$ cat src/rtl/seg_number_display_if.sv
// Request/result bundle between a board top and seg_number_display.
// master drives the conversion request; slave is the display driver.
interface seg_number_display_if #(
  parameter int WIDTH  = 10,
  parameter int DIGITS = 4
) ();
  logic                  start;
  logic [WIDTH-1:0]      value;
  logic                  signed_mode;
  logic [7*DIGITS-1:0]   seg;
  logic                  busy;
  logic                  done;
  logic                  overflow;

  modport master (output start, value, signed_mode,
                  input  seg, busy, done, overflow);
  modport slave  (input  start, value, signed_mode,
                  output seg, busy, done, overflow);
endinterface

$ cat src/rtl/seg_number_display.sv
// Sequential binary-to-decimal seven-segment driver: one double-dabble
// shift per clock, then a single registered update of all digit patterns.
// Optional build macro SEG_BLANK_EN: blank leading zero magnitude digits.

// Single digit pattern: active-low g..a, dash wins over blank over numeral.
module seg_number_display_digit (
  input  logic [3:0] nibble,
  input  logic       dash,
  input  logic       blank,
  output logic [6:0] seg7
);
  // Pattern select
  always_comb begin
    seg7 = 7'h7F;
    if (dash)       seg7 = 7'h3F;
    else if (blank) seg7 = 7'h7F;
    else begin
      case (nibble)
        4'd0: seg7 = 7'h40;
        4'd1: seg7 = 7'h79;
        4'd2: seg7 = 7'h24;
        4'd3: seg7 = 7'h30;
        4'd4: seg7 = 7'h19;
        4'd5: seg7 = 7'h12;
        4'd6: seg7 = 7'h02;
        4'd7: seg7 = 7'h78;
        4'd8: seg7 = 7'h00;
        4'd9: seg7 = 7'h10;
        default: seg7 = 7'h3F;
      endcase
    end
  end
endmodule

module seg_number_display #(
  parameter int WIDTH  = 10,
  parameter int DIGITS = 4
) (
  input logic                 CLOCK_50,
  input logic                 reset,
  seg_number_display_if.slave bus
);
  localparam int MW = WIDTH + 1;          // magnitude incl. -2^(W-1)
  localparam int BW = 4 * DIGITS;         // BCD accumulator
  localparam int CW = $clog2(WIDTH + 1);
`ifdef SEG_BLANK_EN
  localparam bit BLANK_EN = 1'b1;
`else
  localparam bit BLANK_EN = 1'b0;
`endif

  typedef enum logic [1:0] {IDLE, CONV, FORMAT} state_t;

  state_t              state;
  logic [BW-1:0]       bcd;
  logic [MW-1:0]       mag;
  logic [CW-1:0]       cnt;
  logic                sm_q, neg_q, carry;
  logic [7*DIGITS-1:0] seg_q;
  logic                busy_q, done_q, ovf_q;

  logic [MW-1:0]       val_ext, mag_in;
  logic [BW-1:0]       bcd_adj;
  logic [DIGITS-1:0]   dash, blank, lz;
  logic [7*DIGITS-1:0] seg_next;
  logic                ovf_next, hi_nz, seen;
  int                  m_lim;

  assign bus.seg      = seg_q;
  assign bus.busy     = busy_q;
  assign bus.done     = done_q;
  assign bus.overflow = ovf_q;

  // Magnitude of the incoming value (sign-extended before negation)
  always_comb begin
    val_ext = {bus.value[WIDTH-1], bus.value};
    mag_in  = (bus.signed_mode && bus.value[WIDTH-1]) ? -val_ext
                                                      : {1'b0, bus.value};
  end

  // Per-digit add-3 correction and pattern decode
  for (genvar i = 0; i < DIGITS; i++) begin : g_dig
    assign bcd_adj[4*i +: 4] = (bcd[4*i +: 4] >= 4'd5) ? bcd[4*i +: 4] + 4'd3
                                                        : bcd[4*i +: 4];
    seg_number_display_digit u_dig (
      .nibble (bcd[4*i +: 4]),
      .dash   (dash[i]),
      .blank  (blank[i]),
      .seg7   (seg_next[7*i +: 7])
    );
  end

  // Overflow, sign position and leading-zero classification of final BCD
  always_comb begin
    m_lim = sm_q ? DIGITS - 1 : DIGITS;
    hi_nz = 1'b0;
    for (int i = 0; i < DIGITS; i++)
      if (i >= m_lim && bcd[4*i +: 4] != 4'd0) hi_nz = 1'b1;
    ovf_next = carry | hi_nz;
    // lz[i]: every magnitude nibble from i upward is zero
    seen = 1'b0;
    lz   = '0;
    for (int i = DIGITS - 1; i >= 0; i--) begin
      if (i < m_lim && bcd[4*i +: 4] != 4'd0) seen = 1'b1;
      lz[i] = !seen;
    end
    dash  = '0;
    blank = '0;
    for (int i = 0; i < DIGITS; i++) begin
      if (ovf_next)
        dash[i] = 1'b1;
      else if (sm_q && i == DIGITS - 1) begin
        dash[i]  = neg_q;
        blank[i] = !neg_q;
      end else
        blank[i] = BLANK_EN && i > 0 && lz[i];
    end
  end

  // Control FSM: capture, WIDTH+1 shifts, one registered format cycle
  always_ff @(posedge CLOCK_50) begin
    if (reset) begin
      state  <= IDLE;
      bcd    <= '0;
      mag    <= '0;
      cnt    <= '0;
      sm_q   <= 1'b0;
      neg_q  <= 1'b0;
      carry  <= 1'b0;
      seg_q  <= '1;
      busy_q <= 1'b0;
      done_q <= 1'b0;
      ovf_q  <= 1'b0;
    end else begin
      done_q <= 1'b0;
      case (state)
        IDLE: if (bus.start) begin
          sm_q   <= bus.signed_mode;
          neg_q  <= bus.signed_mode & bus.value[WIDTH-1];
          mag    <= mag_in;
          bcd    <= '0;
          carry  <= 1'b0;
          cnt    <= '0;
          busy_q <= 1'b1;
          state  <= CONV;
        end
        CONV: begin
          bcd   <= {bcd_adj[BW-2:0], mag[MW-1]};
          mag   <= {mag[MW-2:0], 1'b0};
          carry <= carry | bcd_adj[BW-1];
          cnt   <= cnt + 1'b1;
          if (cnt == CW'(WIDTH)) state <= FORMAT;
        end
        FORMAT: begin
          seg_q  <= seg_next;
          ovf_q  <= ovf_next;
          done_q <= 1'b1;
          busy_q <= 1'b0;
          state  <= IDLE;
        end
        default: state <= IDLE;
      endcase
    end
  end
endmodule

$ cat src/flat_wrapper.sv
// flat-port wrapper written by rule: the top's interface ports become plain ports
module seg_number_display_flat 
#(
  parameter int WIDTH  = 10,
  parameter int DIGITS = 4
)
  (CLOCK_50, reset, bus_start, bus_value, bus_signed_mode, bus_seg, bus_busy, bus_done, bus_overflow);
  seg_number_display_if #(.WIDTH(WIDTH), .DIGITS(DIGITS)) bus_i ();
  input logic CLOCK_50;
  input logic reset;
  input wire logic [$bits(bus_i.start)-1:0] bus_start;
  input wire logic [$bits(bus_i.value)-1:0] bus_value;
  input wire logic [$bits(bus_i.signed_mode)-1:0] bus_signed_mode;
  output wire logic [$bits(bus_i.seg)-1:0] bus_seg;
  output wire logic [$bits(bus_i.busy)-1:0] bus_busy;
  output wire logic [$bits(bus_i.done)-1:0] bus_done;
  output wire logic [$bits(bus_i.overflow)-1:0] bus_overflow;
  assign bus_i.start = bus_start;
  assign bus_i.value = bus_value;
  assign bus_i.signed_mode = bus_signed_mode;
  assign bus_seg = bus_i.seg;
  assign bus_busy = bus_i.busy;
  assign bus_done = bus_i.done;
  assign bus_overflow = bus_i.overflow;
  seg_number_display #(.WIDTH(WIDTH), .DIGITS(DIGITS)) u_core (.CLOCK_50(CLOCK_50), .reset(reset), .bus(bus_i));
endmodule
$ cat config.mk
export PLATFORM = ihp-sg13g2
export DESIGN_NAME = seg_number_display_flat
export DESIGN_NICKNAME = d
export VERILOG_FILES = /design/src/rtl/seg_number_display_if.sv /design/src/rtl/seg_number_display.sv /design/src/flat_wrapper.sv
export SDC_FILE = /design/constraint.sdc
export NUM_CORES = 1
export LEC_CHECK = 0
export BUFFER_PORTS_ARGS = -buffer_cell sg13g2_buf_2
export CAP_MARGIN = 5
export CORE_MARGIN = 25
export CORE_UTILIZATION = 27
export DETAILED_ROUTE_END_ITERATION = 8
export MAX_ROUTING_LAYER = Metal4
export PLACE_DENSITY = 0.53
export SYNTH_ARGS = -nofsm -noshare
export SYNTH_HDL_FRONTEND = slang
export SYNTH_SLANG_ARGS = --single-unit
$ cat constraint.sdc
create_clock -name CLOCK_50 -period 1.5 [get_ports CLOCK_50]
set_input_delay 0.3 -clock CLOCK_50 [delete_from_list [all_inputs] [get_ports CLOCK_50]]
set_output_delay 0.3 -clock CLOCK_50 [all_outputs]
set_load 0.01 [all_outputs]
$ cat ihp-sg13g2_excerpts/config.mk
# From ihp-sg13g2/config.mk (excerpt)
# The design's config.mk overrides what is set with ?=.
export DONT_USE_CELLS += \
sg13g2_lgcp_1 \
sg13g2_sighold \
sg13g2_slgcp_1 \
sg13g2_dfrbp_2
export CORE_MARGIN ?= 17.5
export PLACE_DENSITY ?= 0.65
export MIN_ROUTING_LAYER    ?= Metal2
export MAX_ROUTING_LAYER    ?= Metal5
$ cat ihp-sg13g2_excerpts/tech.lef
# From ihp-sg13g2/lef/sg13g2_tech.lef (excerpt)
LAYER Metal2
  TYPE ROUTING ;
  DIRECTION VERTICAL ;
  PITCH 0.48 ;
  WIDTH 0.20 ;
END Metal2
LAYER Metal3
  TYPE ROUTING ;
  DIRECTION HORIZONTAL ;
  PITCH 0.42 ;
  WIDTH 0.20 ;
END Metal3
LAYER Metal4
  TYPE ROUTING ;
  DIRECTION VERTICAL ;
  PITCH 0.48 ;
  WIDTH 0.20 ;
END Metal4
LAYER Metal5
  TYPE ROUTING ;
  DIRECTION HORIZONTAL ;
  PITCH 0.42 ;
  WIDTH 0.20 ;
END Metal5
# From ihp-sg13g2/lef/sg13g2_stdcell.lef (excerpt)
SITE CoreSite
  CLASS CORE ;
  SIZE 0.48 BY 3.78 ;
END CoreSite
$ cat ihp-sg13g2_excerpts/setRC.tcl
# From ihp-sg13g2/setRC.tcl (excerpt)
# Resistance in kohm and capacitance in pF, per um of wire. Final timing uses extracted values instead.
set_layer_rc -layer Metal2 -resistance 2.53519E-03 -capacitance 1.69121E-04
set_layer_rc -layer Metal3 -resistance 1.54329E-03 -capacitance 1.82832E-04
set_layer_rc -layer Metal4 -resistance 6.31424E-04 -capacitance 1.66454E-04
set_layer_rc -layer Metal5 -resistance 6.84051E-04 -capacitance 8.57431E-05
set_wire_rc -signal -resistance 2.07259E-03 -capacitance 1.73072E-04
set_wire_rc -clock -resistance 2.48603E-03 -capacitance 1.44812E-04
$ cat ihp-sg13g2_excerpts/cells.lib
/* Parts of the Liberty data used for synthesis and timing (excerpt, values as in the source). It
   holds, for a selection of cell families, the type with the most total area after synthesis of run
   1. It also covers part of the worst setup path after layout of run 1. Some of that path's arcs
   have their delay table, with only the index points near the path's slews and loads. Further
   tables are examples, with their first few index points only. Other cells, attributes and tables
   are omitted. */
/* ihp-sg13g2/lib/sg13g2_stdcell_typ_1p20V_25C.lib */
library (sg13g2_stdcell_typ_1p20V_25C) {
  delay_model : table_lookup;
  capacitive_load_unit (1,pf);
  leakage_power_unit : "1pW";
  time_unit : "1ns";
  voltage_unit : "1V";
  nom_temperature : 25;
  nom_voltage : 1.2;
  operating_conditions (sg13g2_stdcell_typ_1p20V_25C) {
    process : 1;
    temperature : 25;
    voltage : 1.2;
  }
  lu_table_template (TIMING_DELAY_7x7ds1) {
    variable_1 : input_net_transition;
    variable_2 : total_output_net_capacitance;
  }
  power_lut_template (passive_POWER_7x1ds1) {
    variable_1 : input_transition_time;
  }
  cell (sg13g2_a21oi_1) {
    area : 9.072;
    cell_leakage_power : 114.477;
    pin (Y) {
      direction : "output";
      function : "!((A1*A2)+B1)";
      max_capacitance : 0.3;
    }
    pin (A1) {
      direction : "input";
      capacitance : 0.00301392;
      rise_capacitance : 0.00298592;
      fall_capacitance : 0.00304192;
    }
    pin (A2) {
      direction : "input";
      capacitance : 0.00304949;
      rise_capacitance : 0.00309582;
      fall_capacitance : 0.00300316;
    }
    pin (B1) {
      direction : "input";
      capacitance : 0.00287829;
      rise_capacitance : 0.0029488;
      fall_capacitance : 0.00280779;
    }
  }
  cell (sg13g2_buf_2) {
    area : 9.072;
    pin (X) {
      direction : "output";
      function : "A";
      max_capacitance : 0.6;
      timing () {
        related_pin : "A";
        timing_sense : positive_unate;
        timing_type : combinational;
        cell_rise (TIMING_DELAY_7x7ds1) {
          index_1 ("0.174, 0.3294, 0.6408");
          index_2 ("0.001, 0.0468");
          values ( \
            "0.117733, 0.190429", \
            "0.152792, 0.229717", \
            "0.200937, 0.287749" \
          );
        }
      }
    }
    pin (A) {
      direction : "input";
      capacitance : 0.00261926;
      rise_capacitance : 0.002663;
      fall_capacitance : 0.00257552;
    }
  }
  cell (sg13g2_dfrbpq_1) {
    area : 48.9888;
    cell_leakage_power : 510.516;
    pin (Q) {
      direction : "output";
      function : "IQ";
      max_capacitance : 0.3;
      timing () {
        related_pin : "CLK";
        timing_sense : non_unate;
        timing_type : rising_edge;
        cell_rise (TIMING_DELAY_7x7ds1) {
          index_1 ("0.0186, 0.0966, 0.174");
          index_2 ("0.001, 0.0234");
          values ( \
            "0.156312, 0.221556", \
            "0.193883, 0.259702", \
            "0.219552, 0.28525" \
          );
        }
      }
    }
    pin (CLK) {
      direction : "input";
      capacitance : 0.00276968;
      rise_capacitance : 0.00296935;
      fall_capacitance : 0.00253673;
      internal_power () {
        rise_power (passive_POWER_7x1ds1) {
          index_1 ("0.0186, 0.0966, 0.174");
          values ( \
            "0.0110468, 0.0106605, 0.0106869" \
          );
        }
      }
    }
    pin (D) {
      direction : "input";
      capacitance : 0.00141962;
      rise_capacitance : 0.00140953;
      fall_capacitance : 0.00142972;
    }
    pin (RESET_B) {
      direction : "input";
      capacitance : 0.00508666;
      rise_capacitance : 0.00509659;
      fall_capacitance : 0.00507838;
    }
    ff (IQ,IQN) {
      clear : "RESET_B'";
      clocked_on : "CLK";
      next_state : "D";
    }
  }
  cell (sg13g2_inv_1) {
    area : 5.4432;
    cell_leakage_power : 63.0032;
    pin (Y) {
      direction : "output";
      function : "!(A)";
      max_capacitance : 0.3;
    }
    pin (A) {
      direction : "input";
      capacitance : 0.00286745;
      rise_capacitance : 0.0029192;
      fall_capacitance : 0.00281571;
    }
  }
  cell (sg13g2_nand3_1) {
    area : 9.072;
    pin (Y) {
      direction : "output";
      function : "!(A*B*C)";
      max_capacitance : 0.3;
      timing () {
        related_pin : "B";
        timing_sense : negative_unate;
        timing_type : combinational;
        cell_fall (TIMING_DELAY_7x7ds1) {
          index_1 ("0.0186, 0.0966");
          index_2 ("0.001, 0.0234");
          values ( \
            "0.0533148, 0.188643", \
            "0.0793009, 0.223065" \
          );
        }
      }
    }
    pin (A) {
      direction : "input";
      capacitance : 0.00287977;
      rise_capacitance : 0.00291574;
      fall_capacitance : 0.0028438;
    }
    pin (B) {
      direction : "input";
      capacitance : 0.00300949;
      rise_capacitance : 0.00311491;
      fall_capacitance : 0.00290407;
    }
    pin (C) {
      direction : "input";
      capacitance : 0.00297917;
      rise_capacitance : 0.00310025;
      fall_capacitance : 0.00285809;
    }
  }
  cell (sg13g2_nor2_1) {
    area : 7.2576;
    cell_leakage_power : 82.9235;
    pin (Y) {
      direction : "output";
      function : "!(A+B)";
      max_capacitance : 0.3;
    }
    pin (A) {
      direction : "input";
      capacitance : 0.00304068;
      rise_capacitance : 0.00301218;
      fall_capacitance : 0.00306918;
    }
    pin (B) {
      direction : "input";
      capacitance : 0.00291906;
      rise_capacitance : 0.00299277;
      fall_capacitance : 0.00284534;
    }
  }
  cell (sg13g2_nor2b_1) {
    area : 9.072;
    pin (Y) {
      direction : "output";
      function : "!(A+!B_N)";
      max_capacitance : 0.3;
      timing () {
        related_pin : "B_N";
        timing_sense : positive_unate;
        timing_type : combinational;
        cell_rise (TIMING_DELAY_7x7ds1) {
          index_1 ("0.0186, 0.0966");
          index_2 ("0.001, 0.0234");
          values ( \
            "0.0718906, 0.203199", \
            "0.105429, 0.236985" \
          );
        }
      }
    }
    pin (A) {
      direction : "input";
      capacitance : 0.00292348;
      rise_capacitance : 0.00299738;
      fall_capacitance : 0.00284958;
    }
    pin (B_N) {
      direction : "input";
      capacitance : 0.00226593;
      rise_capacitance : 0.00229613;
      fall_capacitance : 0.00223574;
    }
  }
  cell (sg13g2_o21ai_1) {
    area : 9.072;
    cell_leakage_power : 126.64;
    pin (Y) {
      direction : "output";
      function : "!((A1+A2)*B1)";
      max_capacitance : 0.3;
    }
    pin (A1) {
      direction : "input";
      capacitance : 0.00337155;
      rise_capacitance : 0.00346418;
      fall_capacitance : 0.00327892;
    }
    pin (A2) {
      direction : "input";
      capacitance : 0.0033406;
      rise_capacitance : 0.00352754;
      fall_capacitance : 0.00315366;
    }
    pin (B1) {
      direction : "input";
      capacitance : 0.00320963;
      rise_capacitance : 0.00329962;
      fall_capacitance : 0.00311964;
    }
  }
  cell (sg13g2_or2_1) {
    area : 9.072;
    pin (X) {
      direction : "output";
      function : "(A+B)";
      max_capacitance : 0.3;
      timing () {
        related_pin : "A";
        timing_sense : positive_unate;
        timing_type : combinational;
        cell_fall (TIMING_DELAY_7x7ds1) {
          index_1 ("0.0186, 0.0966");
          index_2 ("0.001, 0.0234, 0.039");
          values ( \
            "0.0927283, 0.157376, 0.193404", \
            "0.122088, 0.187558, 0.223618" \
          );
        }
      }
    }
    pin (A) {
      direction : "input";
      capacitance : 0.00246875;
      rise_capacitance : 0.0024593;
      fall_capacitance : 0.00247819;
    }
    pin (B) {
      direction : "input";
      capacitance : 0.00229712;
      rise_capacitance : 0.00234896;
      fall_capacitance : 0.00224527;
    }
  }
}
Cells and area after synthesis of run 1, for the excerpt's cell types.
Cells by type: dfrbpq_1 (count 95, total area 4653.9 um2); a21oi_1 (count 51, total area 462.7 um2); inv_1 (count 67, total area 364.7 um2); nor2_1 (count 50, total area 362.9 um2); o21ai_1 (count 37, total area 335.7 um2); or2_1 (count 12, total area 108.9 um2); nand3_1 (count 11, total area 99.8 um2); buf_2 (count 10, total area 90.7 um2); nor2b_1 (count 6, total area 54.4 um2); other types (26) (count 197, total area 2168.7 um2); total (count 536, total area 8702.3 um2).

Cell delays on the worst setup path of the routed design of run 1. With extracted wires. A load is pins plus wire; the timer also models wire resistance, so a delay can differ from the table's value at that load.

Kind: register to register. Launch clock arrival: 0.2942 ns.

Arcs: dfrbpq_1 (pins CLK -> Q, edges rise -> rise, wire delay to the input 0.0000 ns, slew at the input 0.0289 ns, output load 0.0187 pF, cell delay 0.2127 ns); nor2b_1 (pins B_N -> Y, edges rise -> rise, wire delay to the input 0.0002 ns, slew at the input 0.0834 ns, output load 0.0205 pF, cell delay 0.2140 ns); buf_2 (pins A -> X, edges rise -> rise, wire delay to the input 0.0002 ns, slew at the input 0.1877 ns, output load 0.0340 pF, cell delay 0.1733 ns); nand3_1 (pins B -> Y, edges rise -> fall, wire delay to the input 0.0002 ns, slew at the input 0.0817 ns, output load 0.0035 pF, cell delay 0.0901 ns); nand3_1 (pins B -> Y, edges fall -> rise, wire delay to the input 0.0000 ns, slew at the input 0.0683 ns, output load 0.0198 pF, cell delay 0.1088 ns); buf_1 (pins A -> X, edges rise -> rise, wire delay to the input 0.0003 ns, slew at the input 0.1003 ns, output load 0.0220 pF, cell delay 0.1460 ns); inv_1 (pins A -> Y, edges rise -> fall, wire delay to the input 0.0001 ns, slew at the input 0.0972 ns, output load 0.0117 pF, cell delay 0.0772 ns); or2_1 (pins A -> X, edges fall -> fall, wire delay to the input 0.0000 ns, slew at the input 0.0563 ns, output load 0.0039 pF, cell delay 0.1154 ns); a21oi_1 (pins A2 -> Y, edges fall -> rise, wire delay to the input 0.0000 ns, slew at the input 0.0310 ns, output load 0.0049 pF, cell delay 0.0822 ns).

Arrival: 1.5149 ns. Required time: 1.6797 ns. Path slack: 0.1649 ns.

==> impl_metrics.tcl, run 1 <==
set metrics [dict create \
    outcome "complete, but fails checks" \
    violations "fanout limit" \
    start_util_pct 27.4 \
    grt_pass1_vias 4070 \
    cp.required_ns 1.68 \
    cts_setup_buffers 0 \
    drive_gt1_share_pct 11.5 \
    start_kind "flip-flop" \
    syn_inst 536 \
    hold_class "in -> reg" \
    synth_cell_types 35 \
    path_clk_slew_ns 0.03 \
    gp_congestion 0.581 \
    clk_latency_ns 0.31 \
    antenna_found_initial 0 \
    max_slew_margin_pct 86.7 \
    cts_num_sinks 95 \
    p_per_area_nw_per_um2 560 \
    worstSetupPathType "reg -> reg" \
    std_cell_rows 47 \
    overflow 0 \
    max_cap_viol_count 0 \
    fmax_mhz 749 \
    rsz0062_at_grt "false" \
    worst_path_most_repeated_cell "nand3_1" \
    coreArea_um2 31800 \
    cts_buffer_depth 2 \
    n_fill_cell 2146 \
    syn_to_final_growth_pct 22.1 \
    clockRootBuffer "buf_8" \
    ys_seq_area_share_pct 53.5 \
    postCtsResizedCells 0 \
    hold_path_depth 3 \
    vias_per_cell 5.30 \
    startpoint "u_core.state[0]$_SDFFE_PP0P_" \
    vias 3810 \
    tightest_slew_ns 0.332 \
    worstPathArrival_ns 1.51 \
    timing.final.crit_period_ns 1.34 \
    postRouteWirelength_um 14900 \
    fanout_violations 1 \
    hold_violations 0 \
    drtPass1Iterations 4 \
    cp_slowest_cell "dfrbpq_1" \
    nets 734 \
    min_to "u_core.mag[9]$_SDFFE_PP0P_" \
    slew_violations 0 \
    drtAntennaViolNets 0 \
    cts-htree-levels 4 \
    drt-wirelength-per-cell_um 20.7 \
    antenna_cells 0 \
    cts_tree "done" \
    end_kind "flip-flop" \
    synth.cell_area_um2 8700 \
    setup_viol 0 \
    synth_seq_cells 95 \
    rrSetupSlack_ns 0.16 \
    crit_path_max_fanout 6 \
    grt_max_degree 17 \
    reg2reg_from "u_core.state[0]$_SDFFE_PP0P_" \
    numPortBuffers 44 \
    track_usage_pct 5.51 \
    die_area_um2 52700 \
    taps 0 \
    finalSetupTns_ns 0 \
    r2r_cells 8 \
    numCtsBuffers 17 \
    placed_cells 701 \
    dpl.hpwl_um 11600 \
    synth_ff_type "dfrbpq_1" \
    grt_pass1_wl_um 24000 \
    hold_buffers 0 \
    hold_path_startpoint "bus_value[9]" \
    cellLeakagePower_nw 1360 \
    peakVddDrop_mv 9.96 \
    dieWidth_um 230 \
    drt_iter0_markers 140 \
    final_cell_count_no_fill 719 \
    clock_skew_ns 0.0178 \
    syn_area_per_cell_um2 16.2 \
    finalCritPeriodShare_pct 89.0 \
    yosys_warnings 1 \
    post-route-drc-count 0 \
    cp_slowest_stage_delay_ns 0.21 \
    crit_chain "nor2b_1 > buf_2 > nand3_1 > nand3_1 > buf_1 > inv_1 > or2_1 > a21oi_1" \
    ios 45 \
    die_y_um 230 \
]
## per-stage QoR
| step | utilization (%) | total power, W | hold slack [ns] | setup slack (ns) | area [um^2] |
|---|---|---|---|---|---|
| floorplan | - | 0.00357 | 0.254 | 0.224 | 9390 |
| global placement | 31.0 | 0.00364 | 0.256 | 0.0729 | 9870 |
| detailed placement | 31.0 | 0.00364 | 0.260 | 0.0541 | 9870 |
| CTS | 33.4 | 0.00601 | 0.202 | 0.143 | 10600 |
| global route | 33.4 | 0.00614 | 0.210 | 0.0273 | 10600 |
| finish | 33.4 | 0.00595 | 0.212 | 0.165 | 10600 |
## metal layers
layer / wire length, um / vias to the layer above / track usage (%)
Metal1: - / 2147 / -
Metal2: 7660 / 1636 / 9.20
Metal3: 7160 / 27 / 6.92
Metal4: 78 / 0 / 0
Metal5: 0 / - / -
## critical path, delay by kind of cell, from the launching register on
family	cells	cell delay [ns]
and+or+nand+nor	4	0.53
buffers and inverters	3	0.40
DFF	1	0.21
AOI/OAI and AO/OA	1	0.08
## logic make-up (layout without fill, tap and decap cells)
kind of cell	Yosys count	after routing	synth area share, %
buffers and inverters	109	198	9.49
AND/OR/NAND/NOR	169	169	17.0
multiplexers	2	2	0.417
other	1	95	0.0834
AO/OA/AOI/OAI	144	144	16.9
flip-flops	95	95	53.5
XOR/XNOR	16	16	2.67
## area by class of cell
class                   instances  area, um^2  area share, %
clock buffers                  17         749           7.05
inverters                      67         365           3.43
repair buffers                113         943           8.88
clock inverters                 1        5.44         0.0512
flip-flops and latches         95        4650           43.8
multi-input cells             331        3220           30.3
tie cells                      95         689           6.49
## cells in the mapped netlist, types with 11 or more instances
cell,count,area share (%)
a21oi_1,51,5.3
a221oi_1,11,1.8
a22oi_1,36,4.5
buf_1,18,1.5
dfrbpq_1,95,53
inv_1,67,4.2
nand2_1,27,2.3
nand3_1,11,1.1
nor2_1,50,4.2
nor3_1,17,1.8
o21ai_1,37,3.9
or2_1,12,1.3
xnor2_1,12,2.0
## cells in the final DEF, fill, tap and decap left out, drive strengths merged
cell / count
buf: 130
dfrbpq: 95
tiehi: 95
inv: 68
a21oi: 53
nor2: 52
o21ai: 37
a22oi: 36
nand2: 29
nor3: 17
or2: 12
xnor2: 12
nand3: 11
a221oi: 11
and2: 11
nand2b: 10
a21o: 7
nor2b: 7
nor4: 6
nand3b: 5
xor2: 4
or4: 3
and3: 2
nand4: 2
or3: 2
mux2: 2
## worst max path at each step
stage	endpoint	slack [ns]	depth (start not counted)
floorplan	flip-flop	0.22	9
global placement	flip-flop	0.07	8
detailed placement	flip-flop	0.05	8
CTS	flip-flop	0.14	7
global route	flip-flop	0.03	6
finish	flip-flop	0.16	8
## report_power, final
group,internal [W],switching [W]
Sequential,0.00336,0.0000163
Combinational,0.0000784,0.000158
Clock,0.00160,0.000739
No activity file was read; power rests on OpenSTA's default activity.
==> inputs of run 2 (changes only) <==
--- a/config.mk
+++ b/config.mk
@@ -11,7 +11,6 @@
 export CORE_UTILIZATION = 27
 export DETAILED_ROUTE_END_ITERATION = 8
 export MAX_ROUTING_LAYER = Metal4
-export PLACE_DENSITY = 0.53
 export SYNTH_ARGS = -nofsm -noshare
 export SYNTH_HDL_FRONTEND = slang
 export SYNTH_SLANG_ARGS = --single-unit
==> run 2 against run 1 <==
The flow still finishes with violations (fanout limit). Clock power about the same. Count of clock-buffer cells in the layout unchanged. Routed wire length decreased by 0.42%. Utilization decreased by 0.19 points. Die area unchanged. Maximum frequency decreased by 4.4%. Sequential share of layout area increased by 0.26 points. Critical path depth decreased by 1. Register-to-register slack got worse by 0.06 ns. First-iteration DRC count increased by 16%. Sequential power about the same. Largest power group unchanged.
==> impl_metrics.tcl, run 2 (synthesized netlist as in run 1, its figures left out) <==
set metrics [dict create \
    outcome "complete, but fails checks" \
    violations "fanout limit" \
    postRouteWirelength_um 14800 \
    start_kind "flip-flop" \
    setup_ws_ns 0.103 \
    cp_slowest_cell "dfrbpq_1" \
    hold_ws_ns 0.209 \
    end_kind "flip-flop" \
    wl_metal3_um 6800 \
    p_per_area_nw_per_um2 563 \
    vias 3805 \
    critical_path.top_delay_family "simple AND/OR/NAND/NOR gates" \
    wl_metal2_um 7930 \
    fmax_mhz 716 \
    taps 0 \
    max_slew_margin_pct 87.7 \
    grt_max_degree 17 \
    overflow 0 \
    setup_viol 0 \
    cts_num_sinks 95 \
    dieWidth_um 230 \
    finalSetupTns_ns 0 \
    cts_tree "done" \
    tightest_slew_ns 0.309 \
    metal4_usage_pct 0 \
    slew_violations 0 \
    die_area_um2 52700 \
    cts-htree-levels 4 \
    cp.depth 7 \
    n_fill_cell 2087 \
    die_y_um 230 \
    peakVddDrop_mv 13.7 \
    std_cell_rows 47 \
    use_metal2_pct 9.44 \
    drt-wirelength-per-cell_um 20.9 \
    grt_pass1_vias 3912 \
    path_buf_inv 1 \
    rsz0062_at_grt "false" \
    coreArea_um2 31800 \
    fanout_violations 1 \
    post-route-drc-count 0 \
    track_usage_pct 5.41 \
    drt_iter0_markers 162 \
    worstSetupPathType "reg -> reg" \
    start_util_pct 27.4 \
    antenna_found_initial 0 \
    area.sequential_um2 4650 \
    grt.busiest_layer "Metal2" \
    metal4_length_um 92 \
    clockRootBuffer "buf_8" \
    multi_input_area_um2 3220 \
    clk_latency_ns 0.31 \
    dpl.hpwl_um 11700 \
    max_cap_viol_count 0 \
    crit_chain "nor2_2 > buf_1 > o21ai_1 > nand3_1 > nor3_1 > o21ai_1 > o21ai_1" \
    clock_skew_ns 0.0151 \
    grt_pass1_wl_um 23700 \
    cts_buffer_depth 2 \
    numPortBuffers 44 \
    hold_violations 0 \
    drtPass1Iterations 4 \
    vias_per_cell 5.35 \
    metal3_usage_pct 6.50 \
    syn_to_final_growth_pct 21.3 \
    path_clk_slew_ns 0.03 \
    hold_class "in -> reg" \
    cp_slowest_stage_delay_ns 0.25 \
    finalCritPeriodShare_pct 93.1 \
    drtAntennaViolNets 0 \
    r2r_cells 7 \
    fin_util_pct 33.2 \
    cp.required_ns 1.68 \
    pre_cts_ws_ns 0.0159 \
    worst_path_most_repeated_cell "o21ai_1" \
    hold_path_depth 3 \
    ios 45 \
    hold_buffers 0 \
    worstPathArrival_ns 1.57 \
    gp_congestion 0.585 \
    timing.final.crit_period_ns 1.40 \
    numCtsBuffers 17 \
    antenna_cells 0 \
    crit_path_max_fanout 8 \
    cellLeakagePower_nw 1370 \
    final_cell_mix "dfrbpq_1 (95), tiehi (95), inv_1 (68), buf_1 (52)" \
    drive_gt1_share_pct 11.3 \
    nets 726 \
]
-- run 2: cell count changes in the layout (fill, tap and decap cells not counted), sizes merged --
cell,before,now
buf,130,122
-- run 2: final cells by class --
| cell class | count | share of cell area (%) |
|---|---|---|
| Multi-Input combinational cell | 331 | 30.5 |
| Inverter | 67 | 3.45 |
| Clock inverter | 1 | 0.0515 |
| Tie cell | 95 | 6.53 |
| Clock buffer | 17 | 7.10 |
| Timing Repair Buffer | 105 | 8.31 |
| Sequential cell | 95 | 44.1 |
-- run 2: worst paths after layout --
kind | startpoint | to | slack, ns
worst max-delay path | u_core.state[0]$_SDFFE_PP0P_ | flip-flop | 0.10
worst min-delay path | bus_signed_mode | u_core.sm_q$_SDFFE_PP0P_ | 0.21
worst min register to register | flip-flop | u_core.bus.seg[0]$_SDFFE_PP1P_ | 0.27
worst max register to register | u_core.state[0]$_SDFFE_PP0P_ | flip-flop | 0.10
-- run 2: where the power goes --
group	switching (W)	internal [W]	total, W
logic	0.000157	0.0000770	0.000234
registers	0.0000187	0.00336	0.00338
clock network	0.000742	0.00160	0.00234
-- run 2: per-layer routing --
layer,share of wire (%),vias to the layer above
Metal5,0,-
Metal4,0.62,0
Metal3,46,30
Metal2,53,1646
Metal1,-,2129
-- run 2: stage by stage --
stage	instance area [um^2]	total power [W]	cells
4_1_cts	10500	0.00601	709
2_1_floorplan	9390	0.00357	630
5_1_grt	10600	0.00613	711
3_3_place_gp	9790	0.00363	691
6_report	10600	0.00595	711
3_5_place_dp	9790	0.00364	691
-- run 2: worst min-delay path, cell delays in order --
cell and delay, ns:
buf_2 0.07, nand2_1 0.04, a21oi_1 0.05
-- run 2: timing repair --
action	in CTS	in global routing
endpoints found under the hold margin	0	0
setup endpoints to repair	0	2
resized for setup	0	1
setup buffers	0	2
==> inputs of run 3 (changes only) <==
--- a/config.mk
+++ b/config.mk
@@ -5,10 +5,12 @@
 export SDC_FILE = /design/constraint.sdc
 export NUM_CORES = 1
 export LEC_CHECK = 0
+export ABC_AREA = 1
 export BUFFER_PORTS_ARGS = -buffer_cell sg13g2_buf_2
 export CAP_MARGIN = 5
 export CORE_MARGIN = 25
 export CORE_UTILIZATION = 27
+export CTS_CLUSTER_SIZE = 6
 export DETAILED_ROUTE_END_ITERATION = 8
 export MAX_ROUTING_LAYER = Metal4
 export SYNTH_ARGS = -nofsm -noshare
==> run 3 against run 2 <==
The run still ends with fanout limit unresolved. Highest routed layer unchanged. Register-to-register slack about the same. Maximum frequency is 0.70% higher. Clock power barely moved. Area after synthesis decreased by 2.1%. Clock skew fell by 0.0082 ns.
==> impl_metrics.tcl, run 3 <==
set metrics [dict create \
    yosys.cell_count.top_type "nand2_1" \
    hold_violations 0 \
    end_kind "flip-flop" \
    drtPass1Iterations 4 \
    crit_path_max_fanout 8 \
    reg2reg_from "u_core.state[0]$_SDFFE_PP0P_" \
    pre_cts_ws_ns 0.0674 \
    synth_top_area_share_pct 54.6 \
    grt_max_degree 17 \
    violations "fanout limit" \
    clock_skew_ns 0.00693 \
    post-route-drc-count 0 \
    max_slew_margin_pct 80.3 \
    start_util_pct 27.7 \
    worstPathArrival_ns 1.56 \
    ys_seq_area_share_pct 54.6 \
    p_int_w 0.00503 \
    die_area_um2 51800 \
    fanout_violations 1 \
    syn_inst 556 \
    hold_path_startpoint "bus_signed_mode" \
    grt_pass1_vias 3891 \
    setup_ws_ns 0.112 \
    p_sw_w 0.000919 \
    r2r_cells 12 \
    taps 0 \
    swShare_pct 15.4 \
    ios 45 \
    comb_power_share_pct 3.9 \
    worstSetupPathType "reg -> reg" \
    cts-htree-levels 4 \
    postRouteWirelength_um 14600 \
    dieWidth_um 228 \
    synth.cell_area_um2 8520 \
    grt_pass1_wl_um 23000 \
    crit_chain "inv_4 > nor2_2 > buf_8 > buf_1 > o21ai_1 > nand2_1 > inv_2 > nor2_2 > inv_1 > nand2_1 > nand2_2 > o21ai_1" \
    ys_top_cells_by_area "dfrbpq_1 (55%), nand2_1 (10%), a21oi_1 (4.3%)" \
    hold_buffers 0 \
    vias 3732 \
    syn_to_final_growth_pct 22.4 \
    path_clk_slew_ns 0.03 \
    finalCritPeriodShare_pct 92.5 \
    peakVddDrop_mv 7.33 \
    dpl.hpwl_um 11500 \
    hold_class "in -> reg" \
    synth_area_leader_cell "dfrbpq_1" \
    slew_violations 0 \
    cts_tree "done" \
    final_cell_mix "nand2_1 (117), dfrbpq_1 (95), tiehi (95), inv_1 (63)" \
    placed_cells 712 \
    vias_per_cell 5.11 \
    p_seq_share_pct 56.7 \
    coreArea_um2 30800 \
    cp.required_ns 1.67 \
    fmax_mhz 721 \
    clockRootBuffer "buf_8" \
    track_usage_pct 5.40 \
    syn_area_per_cell_um2 15.3 \
    timing.final.crit_period_ns 1.39 \
    numCtsBuffers 17 \
    overflow 0 \
    cts_setup_buffers 0 \
    rsz0062_at_grt "false" \
    synth_ff_type "dfrbpq_1" \
    numPortBuffers 44 \
    postCtsResizedCells 0 \
    cp_slowest_cell "dfrbpq_1" \
    ys_top_cells_by_count "nand2_1 (117), dfrbpq_1 (95), inv_1 (62)" \
    synth_comb_area_leader "simple AND/OR/NAND/NOR gates" \
    cts_buffer_depth 2 \
    drtAntennaViolNets 0 \
    synth-xor-area-share_pct 0.511 \
    antenna_cells 0 \
    synth-compound-area-share_pct 13.0 \
    setup_viol 0 \
    synth_seq_cells 95 \
    tightest_slew_ns 0.494 \
    cellLeakagePower_nw 1320 \
    min_to "u_core.sm_q$_SDFFE_PP0P_" \
    std_cell_rows 46 \
    antenna_found_initial 0 \
    final_cell_count_no_fill 730 \
    finalSetupTns_ns 0 \
    cp_slowest_stage_delay_ns 0.23 \
    die_y_um 228 \
    nets 745 \
    rrSetupSlack_ns 0.11 \
    outcome "complete, but fails checks" \
    synth_cell_types 30 \
    final_common_cell "nand2_1" \
    clk_latency_ns 0.30 \
    drt_iter0_markers 125 \
    synth.area.mux_share_pct 0 \
    pwr-share-clk_pct 39.4 \
    max_cap_viol_count 0 \
    start_kind "flip-flop" \
    yosys_warnings 1 \
    drive_gt1_share_pct 15.1 \
    drt-wirelength-per-cell_um 20.0 \
    synth_simple_gate_area_share_pct 23.9 \
    gp_congestion 0.626 \
    cts_num_sinks 95 \
    fin_util_pct 33.9 \
    p_per_area_nw_per_um2 571 \
    hold_path_depth 3 \
]
## run 3: cell count changes in the layout (fill, tap and decap cells not counted), moves of 6 or more
cell	delta
nand2_1	+90
buf_1	-23
nand3_1	+23
nand2_2	+14
nor3_1	-14
a21oi_1	-11
a221oi_1	-11
or2_1	-11
inv_2	+9
xnor2_1	-9
and2_1	-8
nor2_2	+8
a21o_1	-6
## run 3: worst max-delay path, delay by kind of cell (launching register included)
| family | cells | cell delay (ns) |
|---|---|---|
| compound gates | 2 | 0.13 |
| buf+inv | 5 | 0.46 |
| simple gates | 5 | 0.44 |
| flops | 1 | 0.23 |
## run 3: per-layer routing
| metal | vias to the layer above | wire length, um | global-route usage, % |
|---|---|---|---|
| Metal1 | 2134 | - | - |
| Metal5 | - | 0 | - |
| Metal2 | 1571 | 7630 | 9.03 |
| Metal4 | 0 | 130 | 0 |
| Metal3 | 27 | 6870 | 6.79 |
## run 3: final cells by class
| class | instances | area (um^2) |
|---|---|---|
| tie | 95 | 689 |
| fill | 2050 | 20400 |
| clock inverter | 1 | 5.44 |
| multi-input combinational | 368 | 3190 |
| clock buffer | 17 | 749 |
| timing repair buffer | 81 | 717 |
| sequential | 95 | 4650 |
| inverter | 73 | 425 |
## run 3: power groups by stage
stage	clock, W	sequential [W]	combinational, W
global route	0.00249	0.00338	0.000262
finish	0.00235	0.00337	0.000230
floorplan	0	0.00340	0.000180
CTS	0.00240	0.00337	0.000229
global placement	0	0.00340	0.000225
detailed placement	0	0.00340	0.000228
## run 3: per-stage QoR
step           total power [W]  hold slack, ns  area [um^2]
2_1_floorplan          0.00358           0.269         9210
3_3_place_gp           0.00363           0.273         9680
3_5_place_dp           0.00363           0.284         9680
4_1_cts                0.00600           0.182        10400
5_1_grt                0.00613           0.197        10400
6_report               0.00595           0.200        10400
## run 3: logic make-up (layout without fill, tap and decap cells)
kind of cell           count (synthesis)  after routing
AO/OA/AOI/OAI                        114            114
AND/OR/NAND/NOR                      251            251
other                                  1             95
buffers and inverters                 92            172
flip-flops                            95             95
XOR/XNOR                               3              3
## run 3: how the worst max path moves through the flow
| stage | start | end | slack, ns | cells past startpoint |
|---|---|---|---|---|
| global placement | bus_start | flip-flop | 0.1 | 12 |
| floorplan | bus_start | flip-flop | 0.33 | 9 |
| detailed placement | bus_start | flip-flop | 0.07 | 12 |
| finish | u_core.state[0]$_SDFFE_PP0P_ | flip-flop | 0.11 | 12 |
| global route | u_core.state[0]$_SDFFE_PP0P_ | flip-flop | 0.001 | 12 |
| CTS | u_core.state[0]$_SDFFE_PP0P_ | flip-flop | 0.11 | 12 |
